--- src/rtl/gshare_btb.sv ---
// gshare_btb: gshare direction predictor with a set-associative branch target buffer.
//
// Purpose:
//   IF side: a combinational lookup of pc_if in the BTB and the PHT gives the predicted
//   direction and next PC. The global history register (GHR) shifts speculatively on a
//   BTB hit.
//   EX side: resolved branches train the PHT and the BTB. A misprediction restores the
//   GHR from the history the branch carried down the pipe. EX updates are never
//   bypassed to a same-cycle IF lookup.
//
// Ports:
//   clk, rst                    clock; asynchronous active-high reset
//   if_valid, pc_if             fetch slot valid, fetch PC
//   npc_pred, pred_taken        predicted next PC and direction
//   pred_ghr                    pre-shift GHR used for this prediction
//   ex_valid, ex_is_br          EX slot valid, EX instruction is a conditional branch
//   ex_taken, ex_pc, ex_target  actual outcome, EX PC, resolved branch target
//   ex_pred_taken, ex_ghr       prediction and history carried from IF
//   ex_mispredict               EX branch resolved against its prediction
//   cnt_correct, cnt_wrong      saturating prediction statistics
module gshare_btb #(
    parameter int unsigned SETS_LOG2 = 2,
    parameter int unsigned WAYS      = 2,
    parameter int unsigned GHR_LEN   = 4,
    parameter int unsigned PHT_LOG2  = 6,
    parameter int unsigned CNT_W     = 32
) (
    input  logic               clk,
    input  logic               rst,
    input  logic               if_valid,
    input  logic [31:0]        pc_if,
    output logic [31:0]        npc_pred,
    output logic               pred_taken,
    output logic [GHR_LEN-1:0] pred_ghr,
    input  logic               ex_valid,
    input  logic               ex_is_br,
    input  logic               ex_taken,
    input  logic [31:0]        ex_pc,
    input  logic [31:0]        ex_target,
    input  logic               ex_pred_taken,
    input  logic [GHR_LEN-1:0] ex_ghr,
    output logic               ex_mispredict,
    output logic [CNT_W-1:0]   cnt_correct,
    output logic [CNT_W-1:0]   cnt_wrong
);

    localparam int unsigned SETS  = 1 << SETS_LOG2;
    localparam int unsigned WAY_W = (WAYS > 1) ? $clog2(WAYS) : 1;
    localparam int unsigned TAG_W = 30 - SETS_LOG2;
    localparam int unsigned PHT_N = 1 << PHT_LOG2;

    // BTB storage
    logic [WAYS-1:0]  r_valid  [SETS];
    logic [TAG_W-1:0] r_tag    [SETS][WAYS];
    logic [31:0]      r_target [SETS][WAYS];
    logic [WAY_W-1:0] r_age    [SETS][WAYS];

    // Predictor state
    logic [1:0]         r_pht [PHT_N];
    logic [GHR_LEN-1:0] r_ghr;
    logic [CNT_W-1:0]   r_cnt_correct;
    logic [CNT_W-1:0]   r_cnt_wrong;

    // IF lookup
    logic [SETS_LOG2-1:0] w_if_set;
    logic [TAG_W-1:0]     w_if_tag;
    logic [PHT_LOG2-1:0]  w_if_idx;
    logic                 w_if_hit;
    logic [31:0]          w_if_target;
    logic                 w_if_taken;

    assign w_if_set = pc_if[SETS_LOG2+1:2];
    assign w_if_tag = pc_if[31:SETS_LOG2+2];
    assign w_if_idx = pc_if[PHT_LOG2+1:2] ^ PHT_LOG2'(r_ghr);

    always_comb begin
        w_if_hit    = 1'b0;
        w_if_target = '0;
        for (int i = 0; i < WAYS; i++) begin
            if (r_valid[w_if_set][i] && (r_tag[w_if_set][i] == w_if_tag)) begin
                w_if_hit    = 1'b1;
                w_if_target = r_target[w_if_set][i];
            end
        end
    end

    // Gating with rst keeps the outputs at their reset values for the whole reset window.
    assign w_if_taken = w_if_hit & r_pht[w_if_idx][1] & ~rst;
    assign pred_taken = w_if_taken;
    assign npc_pred   = w_if_taken ? w_if_target : pc_if + 32'd4;
    assign pred_ghr   = rst ? '0 : r_ghr;

    // EX lookup and replacement choice
    logic [SETS_LOG2-1:0] w_ex_set;
    logic [TAG_W-1:0]     w_ex_tag;
    logic [PHT_LOG2-1:0]  w_ex_idx;
    logic                 w_ex_hit;
    logic [WAY_W-1:0]     w_ex_hit_way;
    logic                 w_found_inv;
    logic [WAY_W-1:0]     w_inv_way;
    logic [WAY_W-1:0]     w_old_way;
    logic [WAY_W-1:0]     w_max_age;
    logic [WAY_W-1:0]     w_touch_way;
    logic [WAY_W-1:0]     w_touch_age;
    logic                 w_ex_br;
    logic                 w_ex_touch;
    logic                 w_ex_stale;

    assign w_ex_set = ex_pc[SETS_LOG2+1:2];
    assign w_ex_tag = ex_pc[31:SETS_LOG2+2];
    assign w_ex_idx = ex_pc[PHT_LOG2+1:2] ^ PHT_LOG2'(ex_ghr);

    always_comb begin
        w_ex_hit     = 1'b0;
        w_ex_hit_way = '0;
        w_found_inv  = 1'b0;
        w_inv_way    = '0;
        w_old_way    = '0;
        w_max_age    = '0;
        for (int i = 0; i < WAYS; i++) begin
            if (r_valid[w_ex_set][i] && (r_tag[w_ex_set][i] == w_ex_tag)) begin
                w_ex_hit     = 1'b1;
                w_ex_hit_way = WAY_W'(i);
            end
            if (!w_found_inv && !r_valid[w_ex_set][i]) begin
                w_found_inv = 1'b1;
                w_inv_way   = WAY_W'(i);
            end
            if (r_age[w_ex_set][i] > w_max_age) begin
                w_max_age = r_age[w_ex_set][i];
                w_old_way = WAY_W'(i);
            end
        end
    end

    assign w_ex_br       = ex_valid & ex_is_br;
    assign ex_mispredict = w_ex_br & (ex_taken != ex_pred_taken);
    // A not-taken miss leaves the BTB (including LRU) untouched.
    assign w_ex_touch    = w_ex_br & (w_ex_hit | ex_taken);
    assign w_touch_way   = w_ex_hit ? w_ex_hit_way : (w_found_inv ? w_inv_way : w_old_way);
    assign w_touch_age   = r_age[w_ex_set][w_touch_way];
    // A non-branch that hits means the entry is stale (e.g. code was overwritten).
    assign w_ex_stale    = ex_valid & ~ex_is_br & w_ex_hit;

    always_ff @(posedge clk or posedge rst) begin
        if (rst) begin
            for (int s = 0; s < SETS; s++) begin
                r_valid[s] <= '0;
                for (int w = 0; w < WAYS; w++) begin
                    r_tag[s][w]    <= '0;
                    r_target[s][w] <= '0;
                    r_age[s][w]    <= WAY_W'(w);
                end
            end
            for (int p = 0; p < PHT_N; p++) begin
                r_pht[p] <= 2'b01;
            end
            r_ghr         <= '0;
            r_cnt_correct <= '0;
            r_cnt_wrong   <= '0;
        end else begin
            if (w_ex_touch) begin
                for (int i = 0; i < WAYS; i++) begin
                    if (WAY_W'(i) == w_touch_way) begin
                        r_age[w_ex_set][i] <= '0;
                    end else if (r_age[w_ex_set][i] < w_touch_age) begin
                        r_age[w_ex_set][i] <= r_age[w_ex_set][i] + WAY_W'(1);
                    end
                end
                r_target[w_ex_set][w_touch_way] <= ex_target;
                if (!w_ex_hit) begin
                    r_valid[w_ex_set][w_touch_way] <= 1'b1;
                    r_tag[w_ex_set][w_touch_way]   <= w_ex_tag;
                end
            end
            if (w_ex_stale) begin
                r_valid[w_ex_set][w_ex_hit_way] <= 1'b0;
            end

            if (w_ex_br) begin
                if (ex_taken && (r_pht[w_ex_idx] != 2'b11)) begin
                    r_pht[w_ex_idx] <= r_pht[w_ex_idx] + 2'b01;
                end else if (!ex_taken && (r_pht[w_ex_idx] != 2'b00)) begin
                    r_pht[w_ex_idx] <= r_pht[w_ex_idx] - 2'b01;
                end
                if (ex_mispredict) begin
                    if (r_cnt_wrong != '1) r_cnt_wrong <= r_cnt_wrong + CNT_W'(1);
                end else begin
                    if (r_cnt_correct != '1) r_cnt_correct <= r_cnt_correct + CNT_W'(1);
                end
            end

            // Recovery from EX wins over the speculative IF shift.
            if (ex_mispredict) begin
                r_ghr <= {ex_ghr[GHR_LEN-2:0], ex_taken};
            end else if (if_valid && w_if_hit) begin
                r_ghr <= {r_ghr[GHR_LEN-2:0], w_if_taken};
            end
        end
    end

    assign cnt_correct = r_cnt_correct;
    assign cnt_wrong   = r_cnt_wrong;

endmodule

--- config.mk ---
export PLATFORM = ihp-sg13g2
export DESIGN_NAME = gshare_btb
export DESIGN_NICKNAME = d
export VERILOG_FILES = /design/src/rtl/gshare_btb.sv
export SDC_FILE = /design/constraint.sdc
export NUM_CORES = 2
export LEC_CHECK = 0
export ABC_AREA = 1
export BUFFER_PORTS_ARGS = -buffer_cell sg13g2_buf_2
export CAP_MARGIN = 20
export CORE_MARGIN = 20
export CORE_UTILIZATION = 37
export CTS_CLUSTER_DIAMETER = 100
export DETAILED_ROUTE_END_ITERATION = 8
export SETUP_SLACK_MARGIN = 0.4
export SLEW_MARGIN = 25
export SYNTH_ARGS = -nofsm -noshare
export SYNTH_HDL_FRONTEND = slang
export SYNTH_SLANG_ARGS = --single-unit
--- constraint.sdc ---
create_clock -name clk -period 19.8 [get_ports clk]
set_clock_uncertainty 0.15 [all_clocks]
set_input_delay 2.97 -clock clk [delete_from_list [all_inputs] [get_ports clk]]
set_output_delay 2.97 -clock clk [all_outputs]
set_load 0.01 [all_outputs]
**Word-level counts from Yosys, hierarchy flattened**

Index checks and enable logic that the tools add are counted.

- Output and inout bits: 102
- Register bits after elaboration: 692
- Input bits: 107

- Magnitude comparators: 16
- Reductions and logical operators: 22
- $add $sub $neg: 7
- Bitwise logic cells: 26
- Mux-type cells: 83
- Eq/ne operators: 8

Operator list:

| cell | number |
|---|---|
| $mux 56 | 5 |
| $bwmux 128 | 2 |
| $bwmux 256 | 1 |
| $mux 128 | 2 |
| $bmux 56 s2 | 2 |
| $bwmux 224 | 1 |
| $mux 64 | 3 |
| $bmux 64 s2 | 1 |
| $demux 64 s2 | 1 |
| $mux 32 | 4 |
| $demux 56 s2 | 1 |
| $eq 28x28->1 | 4 |
| $add 32x1->32 const B | 2 |
| $mux 8 | 8 |
| $ne 32x32->1 const B | 2 |
| $add 32x3->32 const B | 1 |
| $demux 32 s1 | 1 |
| $demux 28 s1 | 1 |
| $mux 2 | 14 |
| $mux 28 | 1 |
| $and 8x8->8 | 3 |
| $bmux 2 s6 | 2 |
| $not 8->8 | 3 |
| $mux 1 | 18 |
| 35 further kinds | 79 |

**Logic depth before layout (Yosys ltp)**

- Word-level depth: 21
- Gate-level depth with buffers: 27
- Depth with buffers taken out: 24

**Least setup slack after synthesis**

OpenSTA, ideal clock, no wires.

- Kind: in2out
- Start: in rst
- End: out npc_pred[16]
- Path buffers: 4
- Data required time: 16.680 ns
- Stages on the path: 7
- Arrival time: 14.506 ns
- Setup slack: 2.174 ns
- Cells stage by stage: buf_1 > inv_1 > nand3_1 > buf_1 > buf_2 > buf_1 > o21ai_1

- Longest elaborated chain between the ends: 3

RTL lines:

| element | RTL line | source |
|---|---|---|
| start: declaration | 29 | `input logic rst,` |
| $not 1->1 | 88 | `assign w_if_taken = w_if_hit & r_pht[w_if_idx][1] & ~rst;` |
| $and 1x1->1 | 88 |  |
| $mux 32 | 90 | `assign npc_pred = w_if_taken ? w_if_target : pc_if + 32'd4;` |
| end: declaration | 32 | `output logic [31:0] npc_pred,` |

Every way passes these cells.

**Worst setup path after layout**

- Start: in pc_if[3]
- End: out npc_pred[22]

- Longest elaborated chain between the ends: 11
- Elaborated cells between the ends (all ways): 27

RTL lines:

| element | RTL line | source |
|---|---|---|
| start: declaration | 31 | `input logic [31:0] pc_if,` |
| $not 2->3 (implied by the code) | 80, 82 |  |
| $bmux 56 s2 | 80 | `if (r_valid[w_if_set][i] && (r_tag[w_if_set][i] == w_if_tag)) begin` |
| $mux 56 (implied by the code) (2 in series) | 80 |  |
| $eq 28x28->1 | 80 |  |
| $logic_and 1x1->1 | 80 |  |
| $mux 1 (2 in series) | 80 |  |
| $and 1x1->1 (2 in series) | 88 |  |
| $mux 32 * | 90 |  |

Mark *: on every way between the ends. The rest lies on a longest branch, timed or not. The select of a mux whose other input is x is not followed.

==> impl_metrics.env <==
export IMPL_outcome="finished, violations left"
export IMPL_violations="max-fanout violations"
export IMPL_multiInputGateArea_um2=28400
export IMPL_synth_cell_types=32
export IMPL_regArea_um2=33900
export IMPL_numPortBuffers=206
export IMPL_mostFrequentLayoutCells="nand2_1, o21ai_1, dfrbpq_1"
export IMPL_irDropWorstVdd_mv=1.75
export IMPL_fin_crit_ps=10970
export IMPL_clk_latency_ps=390
export IMPL_ys_ff_latch=692
export IMPL_globalplace_congestion=0.552
export IMPL_final_area_um2=74800
export IMPL_slew_headroom=0.689
export IMPL_p_leak_nw=7000
export IMPL_drc=0
export IMPL_chipHeight_um=467
export IMPL_fillerInstances=11100
export IMPL_wl_per_cell_um=35.0
export IMPL_grt_max_degree=17
export IMPL_grt_ovfl_total=0
export IMPL_hpwl_mm=138
export IMPL_area_delta_synth_final_pct=11.0
export IMPL_cts_tree="built"
export IMPL_wl_mm=176
export IMPL_rsz0062_at_grt="no"
export IMPL_finalSetupViolCount=0
export IMPL_layout_commonest_cell="nand2_1"
export IMPL_post_cts_setup_buffers=0
export IMPL_track_usage=0.101
export IMPL_setup_tns_ps=0
export IMPL_critPathKind="in -> out"
export IMPL_h_tree_depth=4
export IMPL_vias=34700
export IMPL_ant_nets=0
export IMPL_grt_pass1_vias=33600
export IMPL_path_clk_slew_ps=20
export IMPL_cts_sinks=692
export IMPL_hp_class="reg -> reg"
export IMPL_syn_avg_cell_area_um2=14.7
export IMPL_power_per_cell_area_nw_per_um2=53.7
export IMPL_critical_path_max_fanout=8
export IMPL_fmax_ghz=0.0911
export IMPL_place_area_um2=69600
export IMPL_root_buffer="buf_16"
export IMPL_start_util=0.373
export IMPL_ctsResizeCount=0
export IMPL_num_rows=112
export IMPL_cp_data_arrival_time_ps=7850
export IMPL_die_w_um=467
export IMPL_drtIter0Drc=2490
export IMPL_yosys_warnings=1
export IMPL_end_kind="output port"
export IMPL_core_um2=181000
export IMPL_mappedNetlistArea_um2=67400
export IMPL_viasPerCell=6.91
export IMPL_synthCells=4590
export IMPL_dr_pass1_iters=5
export IMPL_tap_cells=0
export IMPL_cts_buffers=106
export IMPL_hold_violations=0
export IMPL_r2r_setup_slack_ps=15890
export IMPL_die_area_um2=218000
export IMPL_boundaryPins=209
export IMPL_maxCapViolCount=0
export IMPL_start_kind="input pin"
export IMPL_required_ps=16680
export IMPL_cts_max_path_buffers=3
export IMPL_syn_nets=4697
export IMPL_grt_antenna_before_repair=5
export IMPL_slew_violations=0
export IMPL_nets=5121
export IMPL_ys_seq_area_frac=0.503
export IMPL_drive_above_1_share=0.0708
export IMPL_cts_hold_buf=0
export IMPL_drv_fanout=1
export IMPL_grt_pass1_wl_mm=256
export IMPL_period_share=0.554
export IMPL_worst_pin_slew_ps=781
worst max-delay path, cell delays in order:
cell and delay, ps:
buf_2 120, buf_1 220, inv_1 260, nor2_1 350, buf_1 340, buf_1 280
buf_1 280, buf_1 250, a22oi_1 120, o21ai_1 120, xnor2_1 200, nand3_1 130
nor3_1 130, nand4_1 130, nor2_1 240, nor2_1 120, inv_1 60, nand3_1 210
buf_1 220, buf_1 160, buf_1 160, buf_1 160, buf_1 190, o21ai_1 260
buf_2 160
power breakdown:
part / internal (mW) / switching, mW
Clock: 0.834 / 0.438
Combinational: 0.162 / 0.290
Sequential: 2.19 / 0.0989
kinds of logic after synthesis:
group                     Yosys count  synth area share
DFF                               692             0.503
buffers and inverters             730            0.0769
AOI/OAI and AO/OA                1322             0.190
xor gates and xnor gates          104            0.0224
and+or+nand+nor                  1742             0.208
final timing paths:
path | end | cells after the start | startpoint
setup / recovery | npc_pred[22] | 25 | pc_if[3]
hold / removal | r_target[131]$_DFFE_PP0P_ | 2 | r_target[131]$_DFFE_PP0P_
setup reg to reg | r_tag[105]$_DFFE_PP0P_ | 16 | r_tag[171]$_DFFE_PP0P_
hold reg to reg | r_target[131]$_DFFE_PP0P_ | 2 | r_target[131]$_DFFE_PP0P_
max in group asynchronous | r_target[226]$_DFFE_PP0P_ | 9 | rst
min in group asynchronous | r_pht[108]$_DFFE_PP1P_ | 3 | rst
cells in the mapped netlist:
library cell	n	area share
inv_1	323	0.026
nor3_2	9	0.0022
nor2_2	1	0.00016
nor2b_2	9	0.0017
a21o_1	14	0.0026
nand3_1	167	0.022
a221oi_1	71	0.015
and2_1	74	0.010
inv_4	1	0.00016
nand2_1	869	0.094
nor3_1	56	0.0075
buf_8	5	0.0017
nor4_1	49	0.0079
xnor2_1	81	0.017
dfrbpq_1	692	0.50
nor2b_1	33	0.0044
nand3b_1	24	0.0045
a22oi_1	215	0.035
nor2_1	334	0.036
nand4_1	45	0.0073
and4_1	1	0.00022
or2_1	7	0.00094
xor2_1	23	0.0050
buf_1	248	0.027
o21ai_1	781	0.11
nand2_2	10	0.0016
nand2b_1	49	0.0066
a21oi_1	241	0.032
inv_2	2	0.00022
and3_1	5	0.00094
buf_2	130	0.017
buf_4	21	0.0045
metrics by stage:
| stage | util | power, mW | setup slack (ps) | std cells | hold WS (ps) |
|---|---|---|---|---|---|
| detailed placement | 0.385 | 2.74 | 9000 | 4906 | 129 |
| floorplan | - | 2.65 | 2170 | 4590 | 115 |
| CTS | 0.414 | 4.00 | 8990 | 5025 | 137 |
| global route | 0.414 | 4.13 | 8560 | 5026 | 148 |
| finish | 0.414 | 4.02 | 8830 | 5026 | 136 |
| global placement | 0.385 | 2.73 | 9020 | 4906 | 127 |
cell type report:
cell class,instances,share of cell area
repair buffers,720,0.0748
inverters,326,0.0238
clock buffers,114,0.0688
multi-input cells,3168,0.379
diodes,1,0.0000727
clock inverters,5,0.000655
flip-flops and latches,692,0.453
flip-flops by register name (all words and copies together) (netlist names):
name / count
cnt_correct: 32
cnt_wrong: 32
r_target: 256
r_tag: 224
r_age: 8
r_valid: 8
r_ghr: 4
r_pht: 128
metal layers:
metal	vias to the layer above	GRT usage	wire length, um
Metal1	16900	-	-
Metal2	16500	0.226	80100
Metal3	1311	0.180	86300
Metal4	56	0.00325	8920
Metal5	-	0.000342	688
No activity file was read; power rests on OpenSTA's default activity.
